## src/rtl/pipe_stage_skid.sv

```systemverilog
// rtl/pipe_stage_skid.sv - pipeline register stage with optional two-entry skid buffer
module pipe_stage_skid #(
  parameter int DATA_W  = 32,
  parameter int NCH     = 2,
  parameter int ADDR_W  = 5,
  parameter int CTRL_W  = 2,
  parameter int SKID_EN = 1
) (
  input  logic                  clk_i,
  input  logic                  rst_i,
  input  logic                  start_i,
  input  logic                  flush_i,
  input  logic                  in_valid_i,
  output logic                  in_ready_o,
  input  logic [CTRL_W-1:0]     ctrl_i,
  input  logic [ADDR_W-1:0]     rd_addr_i,
  input  logic [NCH*DATA_W-1:0] data_i,
  output logic                  out_valid_o,
  input  logic                  out_ready_i,
  output logic [CTRL_W-1:0]     ctrl_o,
  output logic [ADDR_W-1:0]     rd_addr_o,
  output logic [NCH*DATA_W-1:0] data_o,
  output logic [15:0]           stall_cnt_o
);

  localparam int DW    = NCH * DATA_W;
  localparam int PAY_W = CTRL_W + ADDR_W + DW;

  typedef enum logic [1:0] {
    ST_EMPTY = 2'd0,
    ST_FULL  = 2'd1,
    ST_SKID  = 2'd2
  } state_t;

  state_t           state_q, state_d;
  logic [PAY_W-1:0] main_q, skid_q, in_pl;
  logic             accept, pop, clear;
  logic             load_main_in, load_main_skid, load_skid;
  logic [15:0]      stall_q;

  assign in_pl       = {ctrl_i, rd_addr_i, data_i};
  assign out_valid_o = start_i & (state_q != ST_EMPTY);
  assign accept      = in_valid_i & in_ready_o;
  assign pop         = out_valid_o & out_ready_i;

  always_ff @(posedge clk_i or negedge rst_i) begin
    if (!rst_i) state_q <= ST_EMPTY;
    else        state_q <= state_d;
  end

  // With start_i low nothing moves; flush beats any handshake in the same cycle.
  always_comb begin
    state_d        = state_q;
    clear          = 1'b0;
    load_main_in   = 1'b0;
    load_main_skid = 1'b0;
    load_skid      = 1'b0;
    if (start_i) begin
      if (flush_i) begin
        state_d = ST_EMPTY;
        clear   = 1'b1;
      end else begin
        case (state_q)
          ST_EMPTY: begin
            if (accept) begin
              state_d      = ST_FULL;
              load_main_in = 1'b1;
            end
          end
          ST_FULL: begin
            if (accept && pop) begin
              load_main_in = 1'b1;
            end else if (accept && (SKID_EN != 0)) begin
              state_d   = ST_SKID;
              load_skid = 1'b1;
            end else if (pop) begin
              state_d = ST_EMPTY;
            end
          end
          ST_SKID: begin
            if (pop) begin
              state_d        = ST_FULL;
              load_main_skid = 1'b1;
            end
          end
          default: state_d = ST_EMPTY;
        endcase
      end
    end
  end

  always_ff @(posedge clk_i or negedge rst_i) begin
    if (!rst_i)              main_q <= '0;
    else if (clear)          main_q <= '0;
    else if (load_main_in)   main_q <= in_pl;
    else if (load_main_skid) main_q <= skid_q;
  end

  generate
    if (SKID_EN != 0) begin : g_skid
      always_ff @(posedge clk_i or negedge rst_i) begin
        if (!rst_i)         skid_q <= '0;
        else if (clear)     skid_q <= '0;
        else if (load_skid) skid_q <= in_pl;
      end
      // Ready depends only on registered state, so out_ready_i never reaches in_ready_o.
      assign in_ready_o = rst_i & start_i & ~flush_i & (state_q != ST_SKID);
    end else begin : g_noskid
      assign skid_q     = '0;
      assign in_ready_o = rst_i & start_i & ~flush_i &
                          ((state_q == ST_EMPTY) | out_ready_i);
    end
  endgenerate

  always_ff @(posedge clk_i or negedge rst_i) begin
    if (!rst_i)
      stall_q <= '0;
    else if (clear)
      stall_q <= '0;
    else if (out_valid_o && !out_ready_i && (stall_q != 16'hFFFF))
      stall_q <= stall_q + 16'd1;
  end

  assign data_o      = main_q[DW-1:0];
  assign rd_addr_o   = main_q[DW +: ADDR_W];
  assign ctrl_o      = main_q[PAY_W-1 -: CTRL_W] & {CTRL_W{out_valid_o}};
  assign stall_cnt_o = stall_q;

endmodule

```

## config.mk

```make
export PLATFORM = ihp-sg13g2
export DESIGN_NAME = pipe_stage_skid
export DESIGN_NICKNAME = d
export VERILOG_FILES = /design/src/rtl/pipe_stage_skid.sv
export SDC_FILE = /design/constraint.sdc
export NUM_CORES = 1
export LEC_CHECK = 0
export ABC_AREA = 1
export BUFFER_PORTS_ARGS = -buffer_cell sg13g2_buf_4
export CAP_MARGIN = 20
export CORE_AREA = 20 20 259 262
export CTS_CLUSTER_DIAMETER = 40
export DETAILED_ROUTE_END_ITERATION = 16
export DIE_AREA = 0 0 279 282
export GPL_TIMING_DRIVEN = 0
export PLACE_DENSITY = 0.41
export SLEW_MARGIN = 20
export SYNTH_ARGS = -nofsm -noshare
export SYNTH_HDL_FRONTEND = slang
export SYNTH_SLANG_ARGS = --single-unit
```

## constraint.sdc

```tcl
create_clock -name clk_i -period 2.57 [get_ports clk_i]
set_input_delay 0.257 -clock clk_i [delete_from_list [all_inputs] [get_ports clk_i]]
set_output_delay 0.257 -clock clk_i [all_outputs]
set_load 0.03 [all_outputs]
```

======== Word level (Yosys, flattened, before mapping) ========
Cells that the tools add are included.
cells by class
  $add $sub $neg .......................... 1
  eq/ne operators ......................... 8
  multiplexer cells ....................... 29
  bitwise logic cells ..................... 8
  reduce and logical (&&, ||, !) cells .... 10
operators by type and width
  operator                                        number
  2-to-1 mux 71 bit                               5
  2-to-1 mux 16 bit                               2
  adder 16 x 1 -> 16 bit (second input constant)  1
  != test 16 bit (second input constant)          1
  2-to-1 mux 1 bit                                14
  2-to-1 mux 2 bit                                6
  != test 3 bit (second input constant)           3
  AND 1 bit                                       6
  one-hot mux 2 bit (3 select lines)              1
  nonzero test 2 bit                              3
  AND reduction 5 bit                             1
  != test 4 bit (second input constant)           1
  logical AND 1 bit                               3
  nonzero test 3 bit                              1
  AND 2 bit                                       1
  == test 2 x 1 -> 1 bit (second input constant)  1
  == test 2 bit (second input constant)           1
  zero test 2 bit                                 1
  != test 2 bit (second input constant)           1
  one-hot mux 1 bit (2 select lines)              1
  zero test 1 bit                                 1
  inverter 1 bit                                  1
word-level totals
  register bits after elaboration ......... 160
  bits of input ports ..................... 77
  output and inout port bits .............. 89
  word-level logic and storage cells ...... 60

======== Depth between registers and ports, before layout ========
Gate-level depths: netlist of the first run.
  word-level depth ........................ 11
  depth in mapped cells ................... 14
  mapped depth without buffers ............ 11

======== Worst setup path before layout of the first run ========
No wires, ideal clock.
  kind .................................... register to register
  start ................................... register stall_q[0] (netlist: stall_cnt_o[0])
  end ..................................... register stall_q[10] (netlist: stall_cnt_o[10])
  library setup time ...................... 0.119 ns
  data arrival time ....................... 1.509 ns
  required time ........................... 2.451 ns
  slack ................................... 0.943 ns
  stages on the path, launching flop included .. 13
  path buffers ............................ 2
  clock period less this slack ............ 1.627 ns
  cell sequence ........................... dfrbpq_1 -> nand2_2 -> nor3_2 -> nand4_1 -> nor3_2 -> nand3_1 -> nor3_2 -> nand3_1 -> buf_4 -> nand2_2 -> buf_8 -> nand3_1 -> nand2_1
on the way
  word-level cells in the longest chain between the ends .. 3
  elaborated cells between the ends (all ways) .. 6
  those cells by class .................... add/sub (1); eq/ne (1); mux (2); reduce/logical (2)
RTL lines
  item                                                      RTL line  source
  start: declaration                                        39        logic [15:0] stall_q;
  start signal: assignment                                  121       stall_q <= stall_q + 16'd1;
  adder 16 x 1 -> 16 bit or != test 16 bit (tied branches)  121, 120
  2-to-1 mux 16 bit or logical AND 1 bit (tied branches)    120       else if (out_valid_o && !out_ready_i && (stall_q != 16'hFFFF))
  2-to-1 mux 16 bit or nonzero test 2 bit (tied branches)   n/a
Parallel ways exist; a longest one is shown, timed or not. The select of a mux whose other input is x is not followed.
A chain may end at the register's enable or synchronous reset.

======== Worst setup path after layout of the first run ========
  start ................................... input rst_i
  end ..................................... register main_q[11]
on the way
  word-level cells in the longest chain between the ends .. 11
  elaborated cells between the ends (all ways) .. 13
  those cells by class .................... mux (7); bitwise (4); reduce/logical (2)
RTL lines
  item                                    RTL line  source
  start: declaration                      10        input logic rst_i,
  AND 1 bit (*) (3 in a row)              107       assign in_ready_o = rst_i & start_i & ~flush_i & (state_q != ST_SKID);
  AND 1 bit (*)                           43        assign accept = in_valid_i & in_ready_o;
  logical AND 1 bit                       71        if (accept && pop) begin
  2-to-1 mux 1 bit                        71
  one-hot mux 1 bit (2 select lines) (*)  63        case (state_q)
  2-to-1 mux 1 bit (*)                    59        if (flush_i) begin
  2-to-1 mux 1 bit (*)                    58        if (start_i) begin
  2-to-1 mux 71 bit                       95        else if (load_main_in) main_q <= in_pl;
  2-to-1 mux 71 bit                       94        else if (clear) main_q <= '0;
  end signal: assignment                  95
  end signal: assignment                  96        else if (load_main_skid) main_q <= skid_q;
  end: declaration                        36        logic [PAY_W-1:0] main_q, skid_q, in_pl;
Every way passes the cells marked *; elsewhere a longest branch is shown, timed or not.

==> summary.txt, run 1 <==
Setup path
  – Flop2flop setup slack: 340 ps
  – R2R depth: 14
  – WP data required: 2800 ps
  – Worst Path Max Fanout: 8
  – Critical path origin: rst_i
  – Reg2Reg Capture Point: stall_cnt_o[12]$_DFFE_PN0P_
  – R2R Path Start: stall_cnt_o[0]$_DFFE_PN0P_
  – CP Class: primary input to flop
  – CP Capture Type: flop
  – CP Launch Type: primary input
  – Crit path arrival time: 2470 ps

Run status
  – Status: complete, but fails checks
  – Failing checks: fanout limit

Timing
  – Max Freq: 447 MHz
  – Finish-stage setup viols: 0
  – Slew Viols, Final: 0
  – Slew headroom: 0.824
  – RSZ-0062 raised after global routing: false
  – Hold Slack: 78.3 ps
  – Max-fanout violation count: 1
  – Final clock skew: 5.55 ps
  – Setup TNS: 0 ps
  – Min Tclk post-route: 2240 ps
  – Period utilisation layout: 0.871
  – Actual slew at the worst max-slew pin: 441 ps
  – Fin. Hold Viols: 0

CTS
  – CTS max path bufs: 3
  – CTS tree: built
  – Clk Latency, worst-skew pair: 370 ps
  – Htree depth: 5
  – Clock buffer count from CTS: 49
  – Clk sinks: 160
  – Root Driver: buf_8
  – Register clock-pin slew on the reported worst setup and hold paths: 30 ps

Cells and area
  – Antenna diodes: 0
  – Area Overhead vs Synth: 31.8%
  – Multi-input logic area: 0.00444 mm^2
  – Number of fill cells in the layout: 3862
  – Final nets: 1359
  – Sequential Area: 0.00784 mm^2
  – Share of cells above drive strength 1: 0.184

Power and ir drop
  – Psw: 1180 uW
  – PD cells: 359 mW/mm^2
  – LEAKAGE: 2.48 uW
  – Clk pwr share: 0.408
  – P_int: 5510 uW
  – Switching Share: 0.176
  – Comb pwr share: 0.066
  – Worst-case vdd ir drop: 0.0115 V
  – Reg power frac: 0.526

Global routing
  – GR Overflow Total: 0
  – Vias in the first global route: 7557
  – Total global-route track usage: 0.0630
  – Largest net degree at the start of global routing: 17
  – First-pass GRT wire length: 56.0 mm
  – Initial antenna violation count: 0

Synthesis
  – Commonest cells post-synth: nand2_1, o21ai_1, inv_1
  – Synth area leaders: dfrbpq_1, o21ai_1, nand2_1
  – Syn_nets: 1066
  – Post-synth cell types: 15
  – Post-Syn Area: 0.0141 mm^2
  – Synth top area share: 0.555
  – Most numerous cell in the Yosys netlist: nand2_1
  – Synth Area per Inst: 14.3 um^2
  – Dominant cell type by area after synthesis: dfrbpq_1
  – Sequential-to-total area share from yosys stat: 0.555
  – YS warnings: 1
  – Syn Inst Count: 989
  – Yosys reg bits: 160
  – Prevailing post-synth register cell: dfrbpq_1

Routing
  – Uppermost layer routed: Metal5
  – # DRC: 0
  – Metal4 routed WL: 76 um
  – DRT Pass-1 Iters: 4
  – WL Metal2: 19.3 mm
  – Drt total wl: 37.2 mm
  – Metal3 WL: 17.8 mm
  – Wirelength per Cell: 29.1 um
  – Via count: 6790
  – Routed Antenna Nets: 0
  – DR iter-0 viols: 188
  – Via density: 5.30

Min path
  – Hold path cells: 3
  – Worst hold start: data_i[25]
  – Hold Crit Endpoint: skid_q[25]$_DFFE_PN0P_
  – Hold Crit Class: primary input to flop

Placement
  – IO buf count: 165
  – DP Wirelength: 28.3 mm
  – Routability cong.: 0.508

Floorplanning
  – Standard-cell rows: 63
  – Die Ht: 282 um
  – # IOs: 166
  – Initial core utilization: 0.249
  – DIE WIDTH: 279 um
  – CORE AREA: 0.0568 mm^2
  – Die area: 0.0787 mm^2
  – Tap Count: 0

Job
  – Max-cap violations: 0
[sequential cells by signal, indices dropped and copies added, names as in the netlist]
name         cells
skid_q          71
stall_cnt_o     16
state_q          2
main_q          71
[what timing repair did]
action / CTS / global route
gates resized for setup: 7 / 4
endpoints found under the hold margin: 0 / 0
pin swaps: 1 / 0
setup buffers: 1 / 0
hold buffers: 0 / 0
endpoints found under the setup margin: 71 / 58
[area by class of cell]
type,instances,share of cell area
inverter,168,0.0492
multi-input combinational,539,0.238
timing repair buffer,244,0.161
buffer,120,0.0497
clock buffer,49,0.0808
sequential,160,0.421
[power by group through the flow]
stage / Sequential, uW / Clock (uW) / Combinational (uW)
after floorplan: 3560 / 0 / 190
after global placement: 3560 / 0 / 421
after detailed placement: 3550 / 0 / 451
after CTS: 3520 / 2790 / 455
after global routing: 3530 / 2910 / 497
final: 3520 / 2730 / 441
[worst max-delay path, cell delays in order]
cell and delay [ps]:
buf_4 90, buf_4 130, buf_2 180, buf_4 180, nand3_1 90, nor2_1 100
nand3_1 150, inv_1 70, nand2_1 60, buf_1 130, buf_2 180, nand2_1 290
buf_1 200, buf_1 220, nand2_1 100, o21ai_1 50
[metrics by stage]
| stage | cells | area [um^2] | utilization | total power [uW] | setup slack, ps |
|---|---|---|---|---|---|
| 2_1_floorplan | 989 | 14100 | - | 3750 | 943 |
| 3_3_place_gp | 1154 | 16500 | 0.291 | 3980 | -661 |
| 3_5_place_dp | 1233 | 17100 | 0.301 | 4000 | -898 |
| 4_1_cts | 1281 | 18600 | 0.328 | 6770 | 15.2 |
| 5_1_grt | 1280 | 18600 | 0.328 | 6930 | 11.9 |
| 6_report | 1280 | 18600 | 0.328 | 6690 | 331 |
[cells in the final DEF (no fill, tap or decap)]
master    count
buf_4       171
nand2_2       3
inv_2         1
buf_8        35
a21o_1        1
nand3_1      28
dfrbpq_1    160
nor3_1       13
buf_1       185
inv_1       167
nor2_1       25
o21ai_1     215
buf_2         6
nand4_1       2
a21oi_1       6
nand2_1     243
nor3_2        3
buf_16       16
[worst max-delay path by stage]
stage	cells past startpoint	slack (ps)	endpoint
2_1_floorplan	12	940	stall_cnt_o[10]$_DFFE_PN0P_
3_3_place_gp	12	-660	main_q[70]$_DFFE_PN0P_
3_5_place_dp	19	-900	main_q[70]$_DFFE_PN0P_
4_1_cts	19	20	main_q[5]$_DFFE_PN0P_
5_1_grt	18	10	main_q[61]$_DFFE_PN0P_
6_report	16	330	main_q[11]$_DFFE_PN0P_
[logic make-up after synthesis]
family	share of synthesized area
buffers and inverters	0.131
AO/OA/AOI/OAI	0.143
AND/OR/NAND/NOR	0.171
flip-flops	0.555
[routing by layer]
layer   GRT usage  vias to the layer above
Metal5          0                        -
Metal4          0                        2
Metal1          -                     3726
Metal3      0.111                       33
Metal2      0.144                     3029
No activity file was read; power rests on OpenSTA's default activity.
==> inputs of run 2 (changes only) <==
Settings changed: CORE_AREA 20 20 259 262 to 20 20 130 242, DIE_AREA 0 0 279 282 to 0 0 150 262, PLACE_DENSITY 0.41 to 0.85.
==> run 2 against run 1 <==
Against the previous run: the run still ends with fanout limit unresolved; via count is 8.6% higher; cell count grew 0.16%; clock power shrank 3%.
==> summary.txt, run 2 (synthesis results as in run 1) <==
Run status
  – Status: complete, but fails checks
  – Failing checks: fanout limit

Timing
  – Max-fanout violation count: 1
  – RSZ-0062 raised after global routing: false
  – Max Freq: 428 MHz
  – Hold Slack: 80.5 ps
  – Fin. Hold Viols: 0
  – Actual slew at the worst max-slew pin: 262 ps
  – Period utilisation layout: 0.910
  – Final clock skew: 8.68 ps
  – Min Tclk post-route: 2340 ps
  – Slew Viols, Final: 0
  – Setup WS post-layout: 231 ps
  – Slew headroom: 0.895
  – Finish-stage setup viols: 0

Setup path
  – Cell Chain, Critical Path: buf_4 -> buf_1 -> buf_1 -> buf_2 -> nand3_1 -> nor2_1 -> nand3_1 -> inv_1 -> nand2_1 -> buf_1 -> buf_1 -> buf_1 -> buf_1 -> buf_1 -> buf_1 -> o21ai_1 -> nand2_1 -> o21ai_1
  – R2R depth: 17
  – CP Class: primary input to flop
  – CP max stage delay: 210 ps
  – Slowest CP cell: buf_1
  – CP Capture Type: flop
  – Critical path origin: rst_i
  – Flop2flop setup slack: 290 ps
  – Worst path bufs/invs: 11
  – WP data required: 2800 ps
  – Capture point of the worst path: main_q[17]$_DFFE_PN0P_
  – Crit path arrival time: 2570 ps
  – Worst Path Max Fanout: 8
  – Crit path top cell by count: buf_1
  – CP Launch Type: primary input
  – Crit path max-delay family: buffers and inverters
  – Reg2Reg Capture Point: main_q[7]$_DFFE_PN0P_
  – R2R Path Start: state_q[0]$_DFFE_PN0P_
  – Stages on the worst setup path: 18

Floorplanning
  – Die area: 0.0393 mm^2
  – Tap Count: 0
  – Initial core utilization: 0.589
  – DIE WIDTH: 150 um
  – CORE AREA: 0.0240 mm^2
  – Standard-cell rows: 58
  – Die Ht: 262 um
  – # IOs: 166

Min path
  – Hold path cells: 3
  – Hold Crit Class: primary input to flop

CTS
  – Setup Buffers After CTS: 0
  – Htree depth: 5
  – CTS tree: built
  – Clk sinks: 160
  – CTS max path bufs: 3
  – Root Driver: buf_8
  – Clk Latency, worst-skew pair: 370 ps
  – Clock buffer count from CTS: 49
  – Register clock-pin slew on the reported worst setup and hold paths: 20 ps

Cells and area
  – Final core occ: 0.775
  – Share of cells above drive strength 1: 0.176
  – Final nets: 1361
  – Most common cell after layout, fill and taps aside: nand2_1
  – Area Overhead vs Synth: 31.7%
  – Antenna diodes: 0
  – Commonest cells after routing, fill and taps aside: nand2_1, o21ai_1, buf_1, inv_1, buf_4

Power and ir drop
  – PD cells: 356 mW/mm^2
  – Final Power: 6630 uW
  – LEAKAGE: 0.495 uW
  – Worst-case vdd ir drop: 0.00492 V

Global routing
  – First-pass GRT wire length: 49.9 mm
  – GR Overflow Total: 0
  – Vias in the first global route: 7298
  – Total global-route track usage: 0.112
  – Largest net degree at the start of global routing: 17
  – Initial antenna violation count: 0

Routing
  – Routed Antenna Nets: 0
  – Drt total wl: 32.4 mm
  – DRT Pass-1 Iters: 5
  – Wirelength per Cell: 25.3 um
  – # DRC: 0
  – Via count: 7371
  – DR iter-0 viols: 514
  – Via density: 5.75

Placement
  – DP Wirelength: 23.5 mm
  – Routability cong.: 0.562
  – DP Worst Slack: -167 ps
  – IO buf count: 165

Job
  – Max-cap violations: 0
## run 2: per-stage QoR
step	TNS, ps	instance area, um^2	std cells
after floorplan	0	14100	989
after global placement	-4930	16500	1154
after detailed placement	-7380	17100	1233
after CTS	0	18600	1282
after global routing	0	18600	1282
final	0	18600	1282
## run 2: power breakdown
| group | internal, uW | total (uW) | switching [uW] |
|---|---|---|---|
| registers | 3490 | 3530 | 37.0 |
| clock network | 1840 | 2660 | 821 |
| logic | 174 | 432 | 258 |
| total | 5510 | 6630 | 1120 |
## run 2: how the worst min path moves through the flow
stage,startpoint,slack (ps),to
2_1_floorplan,skid_q[0]$_DFFE_PN0P_,270,skid_q[0]$_DFFE_PN0P_
3_3_place_gp,skid_q[19]$_DFFE_PN0P_,280,skid_q[19]$_DFFE_PN0P_
3_5_place_dp,skid_q[63]$_DFFE_PN0P_,280,skid_q[63]$_DFFE_PN0P_
4_1_cts,data_i[44],60,skid_q[44]$_DFFE_PN0P_
5_1_grt,data_i[44],50,skid_q[44]$_DFFE_PN0P_
6_report,data_i[4],80,skid_q[4]$_DFFE_PN0P_
## run 2: metal layers
metal   GRT usage  wire length, um  vias to the layer above
Metal4          0             1210                        2
Metal2      0.279            16200                     3391
Metal1          -                -                     3734
Metal5          0                6                        -
Metal3      0.180            15100                      244
## run 2: worst reg2reg max path, delay by kind of cell (launching register included)
kind,cells,stage delay (ps)
simple gates,5,390
buf+inv,9,1300
flops,1,220
compound gates,3,210
## run 2: timing repair
action                     4_1_cts  5_1_grt
hold buffers                     0        0
setup endpoints to repair        0       28
gates resized for setup          0        1
## run 2: final cells by class
cell class	count	area, um^2
plain buffers	122	940
clock buffers	49	1500
fillers	971	5390
inverters	168	914
multi-input cells	539	4440
flip-flops and latches	160	7840
repair buffers	244	2970
==> inputs of run 3 (changes only) <==
Settings changed: CORE_AREA 20 20 130 242 to 20 20 140 262, DIE_AREA 0 0 150 262 to 0 0 160 282, PLACE_DENSITY 0.85 to 0.73.
==> run 3 against run 2 <==
Against the previous run: the run still ends with fanout limit unresolved; die area rose by 15%; worst setup slack worse by 28 ps; utilization is 12 points lower; fmax fell by 1.2%; final area about the same; sequential share of layout area hardly changed; combinational power is essentially flat; worst hold slack got worse by 2.2 ps; critical path type unchanged.
==> summary.txt, run 3 (synthesis results as in run 1) <==
Timing
  – Max Freq: 423 MHz
  – Final clock skew: 8.30 ps
  – Actual slew at the worst max-slew pin: 265 ps
  – Max-fanout violation count: 1
  – Min Tclk post-route: 2370 ps
  – Slew Viols, Final: 0
  – Finish-stage setup viols: 0
  – Slew headroom: 0.895
  – Period utilisation layout: 0.921
  – RSZ-0062 raised after global routing: false
  – Setup WS post-layout: 204 ps
  – Fin. Hold Viols: 0

Floorplanning
  – Standard-cell rows: 63
  – # IOs: 166
  – Die area: 0.0451 mm^2
  – DIE WIDTH: 160 um
  – Die Ht: 282 um
  – CORE AREA: 0.0285 mm^2
  – Initial core utilization: 0.496
  – Tap Count: 0

CTS
  – Clk sinks: 160
  – Htree depth: 5
  – Root Driver: buf_8
  – Clk Latency, worst-skew pair: 370 ps
  – CTS tree: built
  – CTS Hold Bufs: 0
  – Cts repair resizes: 2
  – CTS max path bufs: 3
  – Setup Buffers After CTS: 0
  – Clock buffer count from CTS: 49
  – Register clock-pin slew on the reported worst setup and hold paths: 30 ps

Routing
  – Via density: 5.56
  – Via count: 7132
  – Metal4 routed WL: 1.39 mm
  – DR iter-0 viols: 372
  – Routed Antenna Nets: 0
  – Drt total wl: 31.6 mm
  – Metal3 WL: 13.6 mm
  – # DRC: 0
  – WL Metal2: 16.6 mm
  – DRT Pass-1 Iters: 5
  – Wirelength per Cell: 24.7 um

Setup path
  – Reg2Reg Capture Point: stall_cnt_o[12]$_DFFE_PN0P_
  – Flop2flop setup slack: 400 ps
  – CP Launch Type: primary input
  – R2R depth: 14
  – CP Class: primary input to flop
  – R2R Path Start: stall_cnt_o[0]$_DFFE_PN0P_
  – CP Capture Type: flop
  – WP data required: 2800 ps
  – Worst Path Max Fanout: 8
  – Crit path arrival time: 2590 ps

Cells and area
  – Area Overhead vs Synth: 31.8%
  – Commonest cells after routing, fill and taps aside: nand2_1, o21ai_1, buf_1, buf_4, inv_1
  – Final core occ: 0.654
  – Number of fill cells in the layout: 1446
  – Final nets: 1361
  – Antenna diodes: 0
  – Most common cell after layout, fill and taps aside: nand2_1
  – Final Instance Count excl. Fillers: 1282
  – Share of cells above drive strength 1: 0.179

Run status
  – Failing checks: fanout limit
  – Status: complete, but fails checks

Min path
  – Hold Crit Class: primary input to flop
  – Worst hold start: data_i[14]
  – Hold Crit Endpoint: skid_q[14]$_DFFE_PN0P_
  – Hold path cells: 3

Power and ir drop
  – Comb pwr share: 0.065
  – Switching Share: 0.169
  – Reg power frac: 0.532
  – P_int: 5510 uW
  – Worst-case vdd ir drop: 0.00556 V
  – PD cells: 356 mW/mm^2
  – Clk pwr share: 0.404
  – LEAKAGE: 0.747 uW
  – Final Power: 6630 uW
  – Psw: 1120 uW

Global routing
  – First-pass GRT wire length: 49.3 mm
  – Initial antenna violation count: 0
  – Vias in the first global route: 7134
  – Total global-route track usage: 0.0961
  – GR Overflow Total: 0
  – Largest net degree at the start of global routing: 17

Placement
  – DP Wirelength: 24.6 mm
  – Post-Place Cells: 1233
  – IO buf count: 165
  – DP Worst Slack: -512 ps
  – Routability cong.: 0.549

Job
  – Max-cap violations: 0
run 3: cell type report:
| cell class | count | area [um^2] | area share |
|---|---|---|---|
| plain buffers | 122 | 940 | 0.0505 |
| clock buffers | 49 | 1500 | 0.0808 |
| inverters | 168 | 914 | 0.0491 |
| multi-input cells | 539 | 4440 | 0.238 |
| flip-flops and latches | 160 | 7840 | 0.421 |
| repair buffers | 244 | 2990 | 0.160 |
run 3: routing by layer:
layer	track usage	share of wire	up-vias
Metal2	0.252	0.53	3190
Metal4	0.000991	0.044	0
Metal5	0	0	-
Metal3	0.144	0.43	205
Metal1	-	-	3737
run 3: metrics by stage:
stage | setup TNS, ps | instance area, um^2 | hold WS (ps)
2_1_floorplan | 0 | 14100 | 268
3_3_place_gp | -10830 | 16500 | 277
3_5_place_dp | -29210 | 17100 | 281
4_1_cts | 0 | 18600 | 55.6
5_1_grt | 0 | 18600 | 46.2
6_report | 0 | 18600 | 78.3
run 3: worst max path at each step:
stage,slack [ps],endpoint,start,cells after the start
floorplan,940,stall_cnt_o[10]$_DFFE_PN0P_,stall_cnt_o[0]$_DFFE_PN0P_,12
global placement,-210,main_q[69]$_DFFE_PN0P_,rst_i,12
detailed placement,-510,main_q[69]$_DFFE_PN0P_,rst_i,19
CTS,40,main_q[56]$_DFFE_PN0P_,rst_i,19
global route,50,main_q[6]$_DFFE_PN0P_,rst_i,19
finish,200,main_q[56]$_DFFE_PN0P_,rst_i,19
run 3: critical path, stage by stage:
cell and delay [ps]:
buf_4 60, buf_1 180, buf_4 190, buf_1 160, buf_4 180, nand3_1 90, nor2_1 100, nand3_1 140
inv_1 70, nand2_1 60, buf_1 80, buf_2 140, buf_1 140, buf_2 160, buf_1 140, buf_1 190
o21ai_1 140, nand2_1 70, o21ai_1 50
run 3: power groups by stage:
stage,Sequential (uW),Combinational [uW],Clock [uW]
global route,3530,472,2830
finish,3530,429,2670
global placement,3550,387,0
detailed placement,3550,426,0
floorplan,3560,190,0
CTS,3520,430,2710
